**config.mk**
```make
export PLATFORM = asap7
export DESIGN_NAME = osc_line_scanner
export DESIGN_NICKNAME = d
export VERILOG_FILES = /design/src/rtl/osc_line_scanner.sv
export SDC_FILE = /design/constraint.sdc
export NUM_CORES = 1
export LEC_CHECK = 0
export ABC_AREA = 1
export BUFFER_PORTS_ARGS = -buffer_cell BUFx2_ASAP7_75t_R
export CAP_MARGIN = 30
export CORE_MARGIN = 1
export CORE_UTILIZATION = 35
export CORNER = BC
export CTS_CLUSTER_DIAMETER = 15
export CTS_CLUSTER_SIZE = 8
export DETAILED_ROUTE_END_ITERATION = 16
export GPL_TIMING_DRIVEN = 0
export PLACE_DENSITY = 0.64
export RECOVER_POWER = 25
export SKIP_CTS_REPAIR_TIMING = 1
export SLEW_MARGIN = 20
export SYNTH_ARGS = -nofsm -noshare
export SYNTH_HDL_FRONTEND = slang
export SYNTH_SLANG_ARGS = --single-unit
```
**constraint.sdc**
```tcl
# times in ps, capacitances in fF
create_clock -name CLK -period 270 [get_ports CLK]
set_input_delay 27 -clock CLK [delete_from_list [all_inputs] [get_ports CLK]]
set_output_delay 27 -clock CLK [all_outputs]
set_load 0.5 [all_outputs]
```
**src/rtl/osc_line_scanner.sv**
```systemverilog
// Scans a snapshot of the display store, line by line and LSB first, onto the OSC pin.
// Define OSC_DOTDASH_EN to shape each bit period as a Williams-tube dot (0) or dash (1).
module osc_line_scanner #(
    parameter int WORD_LENGTH = 32,
    parameter int N_LINES     = 32,
    parameter int CLK_DIV     = 4,
    parameter int GAP_BITS    = 1,
    parameter int SYNC_BITS   = 2
) (
    input  logic                           CLK,
    input  logic                           RST_N,
    input  logic                           EN,
    input  logic [N_LINES*WORD_LENGTH-1:0] b_FRAME,
    output logic                           OSC,
    output logic                           OSC_LINE_SYNC,
    output logic                           OSC_FRAME_SYNC,
    output logic                           FRAME_DONE,
    output logic [$clog2(N_LINES):0]       LINE_IDX,
    output logic [$clog2(WORD_LENGTH):0]   BIT_IDX,
    output logic                           BUSY
);
    localparam int LW = $clog2(N_LINES) + 1;
    localparam int BW = $clog2(WORD_LENGTH) + 1;
    localparam int CW = (CLK_DIV > 1) ? $clog2(CLK_DIV) : 1;
    localparam int PW = $clog2(SYNC_BITS + GAP_BITS + 1) + 1;

`ifdef OSC_DOTDASH_EN
    localparam int QD = CLK_DIV / 4;
    if (CLK_DIV % 4 != 0) begin : g_clk_div_check
        $error("osc_line_scanner: CLK_DIV must be a multiple of 4 for dot/dash output");
    end
`endif

    typedef enum logic [1:0] {
        IDLE = 2'd0,
        SYNC = 2'd1,
        DATA = 2'd2,
        GAP  = 2'd3
    } state_t;

    state_t                         state_q, state_d;
    logic [CW-1:0]                  cnt_q, cnt_d;
    logic [PW-1:0]                  per_q, per_d;
    logic [LW-1:0]                  line_q, line_d;
    logic [BW-1:0]                  bit_q, bit_d;
    logic [N_LINES*WORD_LENGTH-1:0] shadow_q, shadow_d;
    logic                           osc_q, line_sync_q, frame_sync_q, frame_done_q, busy_q;
    logic [LW-1:0]                  line_idx_q;
    logic [BW-1:0]                  bit_idx_q;
    logic                           tick_s, last_bit_s, last_line_s, gap_last_s;
    logic                           frame_end_s, snap_s, osc_s, data_bit_s;
    logic [WORD_LENGTH-1:0]         line_word_s;

    // Position decodes shared by the sequencer and the output logic.
    always_comb begin
        tick_s      = (cnt_q == CW'(CLK_DIV - 1));
        last_bit_s  = (bit_q == BW'(WORD_LENGTH - 1));
        last_line_s = (line_q == LW'(N_LINES - 1));
        gap_last_s  = (per_q == PW'(GAP_BITS - 1));
        frame_end_s = tick_s && last_line_s &&
                      ((GAP_BITS == 0) ? ((state_q == DATA) && last_bit_s)
                                       : ((state_q == GAP) && gap_last_s));
        snap_s      = EN && ((state_q == IDLE) || frame_end_s);
    end

    // Sequencer next-state: tick counter, period/bit/line counters and the frame snapshot.
    always_comb begin
        state_d  = state_q;
        per_d    = per_q;
        line_d   = line_q;
        bit_d    = bit_q;
        shadow_d = snap_s ? b_FRAME : shadow_q;
        if ((state_q == IDLE) || tick_s) begin
            cnt_d = '0;
        end else begin
            cnt_d = cnt_q + CW'(1);
        end
        case (state_q)
            IDLE: begin
                if (EN) begin
                    state_d = SYNC;
                    per_d   = '0;
                    line_d  = '0;
                    bit_d   = '0;
                end else begin
                    state_d = IDLE;
                end
            end
            SYNC: begin
                if (tick_s && (per_q == PW'(SYNC_BITS - 1))) begin
                    state_d = DATA;
                    per_d   = '0;
                end else if (tick_s) begin
                    per_d = per_q + PW'(1);
                end else begin
                    per_d = per_q;
                end
            end
            DATA: begin
                if (tick_s && !last_bit_s) begin
                    bit_d = bit_q + BW'(1);
                end else if (tick_s && frame_end_s) begin
                    bit_d   = '0;
                    line_d  = '0;
                    state_d = EN ? SYNC : IDLE;
                end else if (tick_s && (GAP_BITS > 0)) begin
                    bit_d   = '0;
                    state_d = GAP;
                end else if (tick_s) begin
                    bit_d  = '0;
                    line_d = line_q + LW'(1);
                end else begin
                    bit_d = bit_q;
                end
            end
            GAP: begin
                if (tick_s && !gap_last_s) begin
                    per_d = per_q + PW'(1);
                end else if (tick_s && frame_end_s) begin
                    per_d   = '0;
                    line_d  = '0;
                    state_d = EN ? SYNC : IDLE;
                end else if (tick_s) begin
                    per_d   = '0;
                    line_d  = line_q + LW'(1);
                    state_d = DATA;
                end else begin
                    per_d = per_q;
                end
            end
            default: begin
                state_d = IDLE;
            end
        endcase
    end

    // Video level for the current cycle; it reaches the pin one edge later.
    always_comb begin
        line_word_s = shadow_q[int'(line_q)*WORD_LENGTH +: WORD_LENGTH];
        data_bit_s  = line_word_s[bit_q[BW-2:0]];
        if (state_q == DATA) begin
`ifdef OSC_DOTDASH_EN
            osc_s = data_bit_s ? (cnt_q < CW'(3*QD)) : (cnt_q < CW'(QD));
`else
            osc_s = data_bit_s;
`endif
        end else begin
            osc_s = 1'b0;
        end
    end

    // State registers and registered outputs.
    always_ff @(posedge CLK or negedge RST_N) begin
        if (!RST_N) begin
            state_q      <= IDLE;
            cnt_q        <= '0;
            per_q        <= '0;
            line_q       <= '0;
            bit_q        <= '0;
            shadow_q     <= '0;
            osc_q        <= 1'b0;
            line_sync_q  <= 1'b0;
            frame_sync_q <= 1'b0;
            frame_done_q <= 1'b0;
            busy_q       <= 1'b0;
            line_idx_q   <= '0;
            bit_idx_q    <= '0;
        end else begin
            state_q      <= state_d;
            cnt_q        <= cnt_d;
            per_q        <= per_d;
            line_q       <= line_d;
            bit_q        <= bit_d;
            shadow_q     <= shadow_d;
            osc_q        <= osc_s;
            line_sync_q  <= (state_q == DATA) && (bit_q == '0) && (cnt_q == '0);
            frame_sync_q <= (state_q == SYNC) && (per_q == '0) && (cnt_q == '0);
            frame_done_q <= frame_end_s;
            busy_q       <= (state_q != IDLE);
            line_idx_q   <= line_q;
            bit_idx_q    <= bit_q;
        end
    end

    assign OSC            = osc_q;
    assign OSC_LINE_SYNC  = line_sync_q;
    assign OSC_FRAME_SYNC = frame_sync_q;
    assign FRAME_DONE     = frame_done_q;
    assign BUSY           = busy_q;
    assign LINE_IDX       = line_idx_q;
    assign BIT_IDX        = bit_idx_q;

endmodule

```
==> qor.yml, run 1 <==
async_flop_share_pct: 100
syn-instance-count: 5275
clockBufferDepth: 3
m3_length_um: 19900
ys_seq_elements: 1060
route.vias.total: 82623
tightestPinTransition_ps: 354
drc: 0
wirelength_m2_um: 12800
final_layout_size_suffix_gt1_share_pct: 40.0
maxClockFrequency_ghz: 2.95
timing.slew.headroom_pct: -10.7
area_added_between_synthesis_and_finish_pct: 45.7
row_count: 177
syn_area_um2: 806
hold_path_startpoint: "b_FRAME[250]"
place_congestion: 0.710
floorplan.core_area_mm2: 0.00229
startpoint: "line_q[1]"
n_fill_cell: 11384
grt_first_pass_wirelength_um: 55200
clock_tree.root_cell: "BUFx16f"
min_period_ps: 340
min_period_over_period_pct: 126
grt_start_max_net_pins: 98
first_iteration_detailed_routing_drc_count: 2365
yosysUniqueCellTypes: 43
kind_of_start_point_of_the_critical_path: "register"
placement.setup.worst_slack_ps: -98.4
critical_path_class: "register to register"
grt_use_total_pct: 20.7
detail_route.wl_per_cell_um: 4.80
drt-vias-per-instance: 8.45
status: "finished, violations left"
die_w_um: 50.0
worst_setup_path_end_kind: "register"
timing.critical_path.required_ps: 349
drt_pass1_iterations: 6
clkTransAtPathRegs_ps: 9
hold_class: "input port to register"
power_per_cell_area_mw_per_mm2: 38400
postSynth.topFlopCell: "DFFASRHQNx1"
power.static_leakage_nw: 632
detail_route.wirelength_um: 47000
failing_checks: "negative hold slack, max-slew violations, negative setup slack"
cp_max_fo: 10
finalClockSkew_ps: 15.7
design.portCount: 1044
count_of_clock_tree_sinks: 1060
max_cap_viol_count: 0
finalHoldWorstSlack_ps: -56.7
report.final.setup_viol: 1275
postSynthAreaPerCell_um2: 0.153
reg2reg_from: "line_q[1]"
final_number_of_hold_violating_endpoints: 1100
layout_commonest_cell: "BUFx2"
cts_tree: "built"
buffer_ports.inserted: 1043
grt_pass1_vias: 59082
htree_num_levels: 4
timing_max_transition_violations_final: 105
layout_common_cells: "BUFx2 (2751), AO21x1 (1380), NOR2x1 (1092), DFFASRHQNx1 (1060), TIEHIx1 (1060)"
synth-seq-area-share_pct: 49.9
dr_wl_m4_um: 9970
numCtsBuffers: 151
antenna_cells_inserted: 0
grt_setup_unrepaired: "yes"
finalWorstSetupSlack_ps: -69.5
ant_nets: 0
start_util_pct: 35.2
die-area_mm2: 0.00250
cp_data_arrival_time_ps: 419
nNetsFinal: 10347
grt.overflow.total: 0
yosys_warnings: 1
vdd_ir_drop_max_v: 0.0186
dpl.hpwl_um: 33800
timing.setup.tns_ps: -51680
clock_latency_reported_for_the_late_side_of_the_worst_skew_pair_ps: 101
dieHeight_um: 50.0
==> registers in the layout, indices dropped and copies added (netlist names) <==
signal / cells
FRAME_DONE: 1
shadow_q: 1024
BUSY: 1
bit_q: 6
per_q: 3
BIT_IDX: 6
line_q: 6
OSC_LINE_SYNC: 1
LINE_IDX: 6
cnt_q: 2
state_q: 2
OSC: 1
OSC_FRAME_SYNC: 1
==> area by class of cell <==
class	count	area, um^2	area share (%)
Timing Repair Buffer	2844	225	19.2
Clock buffer	153	66.6	5.67
Clock inverter	16	5.88	0.501
Buffer	415	56.3	4.79
Inverter	215	9.59	0.817
Sequential cell	1060	402	34.2
Tie cell	1060	46.4	3.95
Tap cell	443	12.9	1.10
Multi-Input combinational cell	3573	349	29.8
==> layer usage <==
layer | share of wire, % | vias up | global-route usage [%]
M7 | 0.26 | - | 0.435
M3 | 42 | 11211 | 35.4
M2 | 27 | 44267 | 39.5
M5 | 8.5 | 216 | 12.1
M1 | - | 24685 | -
M6 | 0.59 | 46 | 0.601
M4 | 21 | 2198 | 16.8
==> synthesized netlist by cell type, drive strengths merged, types with 8 or more instances <==
cell,count,area (um^2)
BUF,426,49.1
OR3,8,0.700
AOI21,334,39.0
OAI21,219,25.5
INV,215,9.51
OAI22,29,4.23
NOR2,1164,102
AO21,1380,121
NAND3,35,5.61
AND2,27,2.48
OA21,41,4.18
DFFASRHQN,1060,402
AOI211,17,2.97
NAND2,94,8.28
AND3,13,1.14
AOI221,11,2.25
OA22,97,14.1
OR2,52,4.55
AOI22,30,4.37
==> cell families (layout without fill, tap and decap cells) <==
| group | after synthesis | count (layout) | synth area share (%) |
|---|---|---|---|
| flip-flops | 1060 | 1060 | 49.9 |
| buffers and inverters | 641 | 3643 | 7.28 |
| AO/OA/AOI/OAI | 2171 | 2171 | 27.2 |
| AND/OR/NAND/NOR | 1401 | 1401 | 15.6 |
| other | 1 | 1060 | 0.00543 |
| XOR/XNOR | 1 | 1 | 0.0199 |
==> power breakdown <==
part           internal [mW]  leakage (nW)  total (mW)  switching (mW)
logic                   9.14           437        21.1            12.0
registers               10.2           122        13.2            3.03
clock network           7.65          73.2        10.8            3.14
total                   27.0           632        45.1            18.2
==> critical path, cell delays in order, from the launching register on <==
cell	delay [ps]
DFFASRHQNx1	39
BUFx3	20
BUFx2	44
BUFx3	39
OAI21x1	19
AOI21x1	12
OAI21x1	15
AOI21x1	16
OAI21x1	10
NAND3x1	13
AOI21x1	13
NAND2x1	15
AOI21x1	10
NOR2x1	18
==> per-stage QoR <==
stage | power (mW) | util [%] | instance area [um^2] | instances | hold slack, ps
global route | 45.2 | 51.3 | 1170 | 9779 | -57.7
global placement | 31.9 | 41.1 | 941 | 7820 | 41.8
detailed placement | 31.6 | 41.3 | 945 | 7832 | 35.1
CTS | 42.3 | 44.4 | 1020 | 8001 | -86.1
floorplan | 26.2 | - | 852 | 6334 | 10.1
finish | 45.1 | 51.3 | 1170 | 9779 | -56.7
==> worst paths after layout <==
kind,to,cells after the start,slack (ps)
max,OSC,13,-70
min,shadow_q[250],2,-57
max reg2reg,OSC,13,-70
min reg2reg,BIT_IDX[5],1,42
max in group asynchronous,shadow_q[1022],7,-63
min in group asynchronous,shadow_q[543],2,-55
(Power assumes the default switching activity.)
==> run 2: changes to the inputs <==
--- a/config.mk
+++ b/config.mk
@@ -8,6 +8,8 @@
 export ABC_AREA = 1
 export BUFFER_PORTS_ARGS = -buffer_cell BUFx2_ASAP7_75t_R
 export CAP_MARGIN = 30
+export CELL_PAD_IN_SITES_DETAIL_PLACEMENT = 1
+export CELL_PAD_IN_SITES_GLOBAL_PLACEMENT = 1
 export CORE_MARGIN = 1
 export CORE_UTILIZATION = 35
 export CORNER = BC
@@ -15,10 +17,9 @@
 export CTS_CLUSTER_SIZE = 8
 export DETAILED_ROUTE_END_ITERATION = 16
 export GPL_TIMING_DRIVEN = 0
-export PLACE_DENSITY = 0.64
+export PLACE_DENSITY = 0.74
 export RECOVER_POWER = 25
 export SKIP_CTS_REPAIR_TIMING = 1
-export SLEW_MARGIN = 20
 export SYNTH_ARGS = -nofsm -noshare
 export SYNTH_HDL_FRONTEND = slang
 export SYNTH_SLANG_ARGS = --single-unit
==> run 2 against run 1 <==
Against the previous run:
- clock-buffer cell count did not move
- critical path depth rose by 1
- sequential cell count did not move
- non-clock buffer count rose by 8
- the run still ends with negative hold slack, max-slew violations, negative setup slack unresolved
- die area did not move
==> qor.yml, run 2 (synthesis gave the netlist of run 1 again) <==
status: "finished, violations left"
failing_checks: "negative hold slack, max-slew violations, negative setup slack"
worstReg2RegEnd: "OSC"
max_cap_viol_count: 0  # unchanged
kind_of_start_point_of_the_critical_path: "register"
vdd_ir_drop_max_v: 0.0168  # -9.6%
clock_tree.root_cell: "BUFx16f"
timing.critical_path.required_ps: 342  # -7 ps
start_util_pct: 35.2  # unchanged
timing_max_transition_violations_final: 154  # +47%
layout_commonest_cell: "BUFx2"
hold_class: "input port to async pin"
antenna_cells_inserted: 0  # unchanged
layout_common_cells: "BUFx2 (2724), AO21x1 (1380), NOR2x1 (1142), DFFASRHQNx1 (1060), TIEHIx1 (1060)"
drt_pass1_iterations: 5  # -1
place_congestion: 0.684  # -3.6%
largest_register_ff_count: 1024  # unchanged
dieHeight_um: 50.0  # unchanged
flop2flop_setup_slack_ps: -68  # about the same
ff2ff_path_depth: 14  # +1
cp_max_fo: 10  # unchanged
timing.slew.headroom_pct: -37.7  # -27 points
dr_wl_m4_um: 10000  # +0.51%
dpl.hpwl_um: 34400  # +1.7%
final_layout_size_suffix_gt1_share_pct: 39.5  # -0.47 points
finalWorstSetupSlack_ps: -68.3  # +1.21 ps
sequentialPowerShare_pct: 28.9  # -0.4 points
buffer_ports.inserted: 1043  # unchanged
count_of_clock_tree_sinks: 1060  # unchanged
regMostFlops: "shadow_q"
area_added_between_synthesis_and_finish_pct: 45.6  # about the same
reg2reg_from: "line_q[0]"
critical_path_class: "register to register"
grt_first_pass_wirelength_um: 56500  # +2.2%
finalClockSkew_ps: 17.8  # +2.12 ps
placement.setup.worst_slack_ps: -101  # -2.64 ps
power.net_switching_mw: 18.5  # +1.9%
drc: 0  # unchanged
wirelength_m2_um: 13400  # +4.9%
design.portCount: 1044  # unchanged
power_per_cell_area_mw_per_mm2: 39000  # +1.5%
worst_setup_path_end_kind: "register"
cp_data_arrival_time_ps: 410  # -9 ps
first_iteration_detailed_routing_drc_count: 2239  # -5.3%
multiInputGateArea_um2: 347  # -0.78%
htree_num_levels: 4  # unchanged
cts_tree: "built"
area.sequential_um2: 402  # unchanged
cell_internal_pwr_mw: 27.3  # +1.1%
n_fill_cell: 15315  # +35%
share_clk_of_total_power_pct: 23.5  # -0.4 points
min_period_over_period_pct: 125  # -0.45 points
clock_latency_reported_for_the_late_side_of_the_worst_skew_pair_ps: 99  # -2 ps
grt_use_total_pct: 21.1  # +0.42 points
nNetsFinal: 10355  # +0.077%
ant_nets: 0  # unchanged
route.vias.total: 84343  # +2.1%
drt-vias-per-instance: 8.62  # +2.0%
power_frac_comb_pct: 47.6  # +0.8 points
tightestPinTransition_ps: 441  # +86.4 ps
floorplan.core_area_mm2: 0.00229  # unchanged
final_number_of_hold_violating_endpoints: 1083  # -1.5%
grt_setup_unrepaired: "yes"
m3_length_um: 22100  # +11%
power.static_leakage_nw: 628  # -0.65%
maxClockFrequency_ghz: 2.96  # +0.36%
detail_route.wl_per_cell_um: 5.08  # +5.8%
grt.overflow.total: 0  # unchanged
grt_pass1_vias: 60519  # +2.4%
numCtsBuffers: 150  # -0.66%
power.share.switching_pct: 40.4  # +0.19 points
die_w_um: 50.0  # unchanged
grt_start_max_net_pins: 107  # +9.2%
row_count: 177  # unchanged
clkTransAtPathRegs_ps: 10  # about the same
min_period_ps: 338  # -1.21 ps
finalHoldWorstSlack_ps: -68.1  # -11.4 ps
report.final.setup_viol: 1236  # -3.1%
die-area_mm2: 0.00250  # unchanged
clockBufferDepth: 3  # unchanged
detail_route.wirelength_um: 49700  # +5.9%
==> run 2: worst max path at each step <==
stage	start	endpoint	slack, ps	cells after the start
5_1_grt	line_q[0]	OSC	-59	15
2_1_floorplan	state_q[1]	shadow_q[223]	7	12
6_report	line_q[0]	OSC	-68	14
4_1_cts	line_q[3]	OSC	-114	13
3_5_place_dp	line_q[3]	OSC	-101	13
3_3_place_gp	RST_N	shadow_q[562]	-1357	1
==> run 2: final cells by class <==
class,count,area share [%]
clock buffer,153,5.65
clock inverter,14,0.502
tap,443,1.10
timing repair buffer,2843,18.6
buffer,424,5.58
inverter,215,0.825
sequential,1060,34.3
tie,1060,3.95
multi-input combinational,3574,29.5
==> run 2: metal layers <==
layer	vias to the layer above	global-route usage [%]	share of wire (%)
M1	24701	-	-
M2	46057	41.2	27
M3	11298	38.0	44
M4	2133	15.7	20
M5	148	10.5	7.9
M6	6	0.481	0.46
M7	-	0.327	0.036
==> run 2: power by group through the flow <==
| stage | sequential [mW] | combinational [mW] | clock (mW) |
|---|---|---|---|
| final | 13.2 | 21.8 | 10.8 |
| after global routing | 13.2 | 21.7 | 10.9 |
| after CTS | 13.0 | 18.8 | 10.7 |
| after detailed placement | 13.0 | 18.7 | 0 |
| after global placement | 13.5 | 18.5 | 0 |
| after floorplan | 12.3 | 14.0 | 0 |
==> run 2: stage by stage <==
stage	total power [mW]	util [%]	std cells	cell area (um^2)	TNS [ps]
after global placement	32.0	41.1	7820	941	-1277990
after CTS	42.4	44.4	7998	1020	-56111
final	45.8	51.3	9786	1170	-36573
after global routing	45.8	51.3	9786	1170	-38405
after floorplan	26.2	-	6334	852	0
after detailed placement	31.8	41.3	7831	945	-44640
==> run 2: critical path: stages, from the launching register on <==
cell and delay (ps):
DFFASRHQNx1 43, BUFx3 20, INVx2 15, BUFx4f 28, BUFx4f 24, AO21x1 34, AOI21x1 12, OAI21x1 14
AOI21x1 15, OAI21x1 10, NAND2x1 13, AOI21x1 9, NAND2x1 11, AOI21x1 10, NOR2x1 17
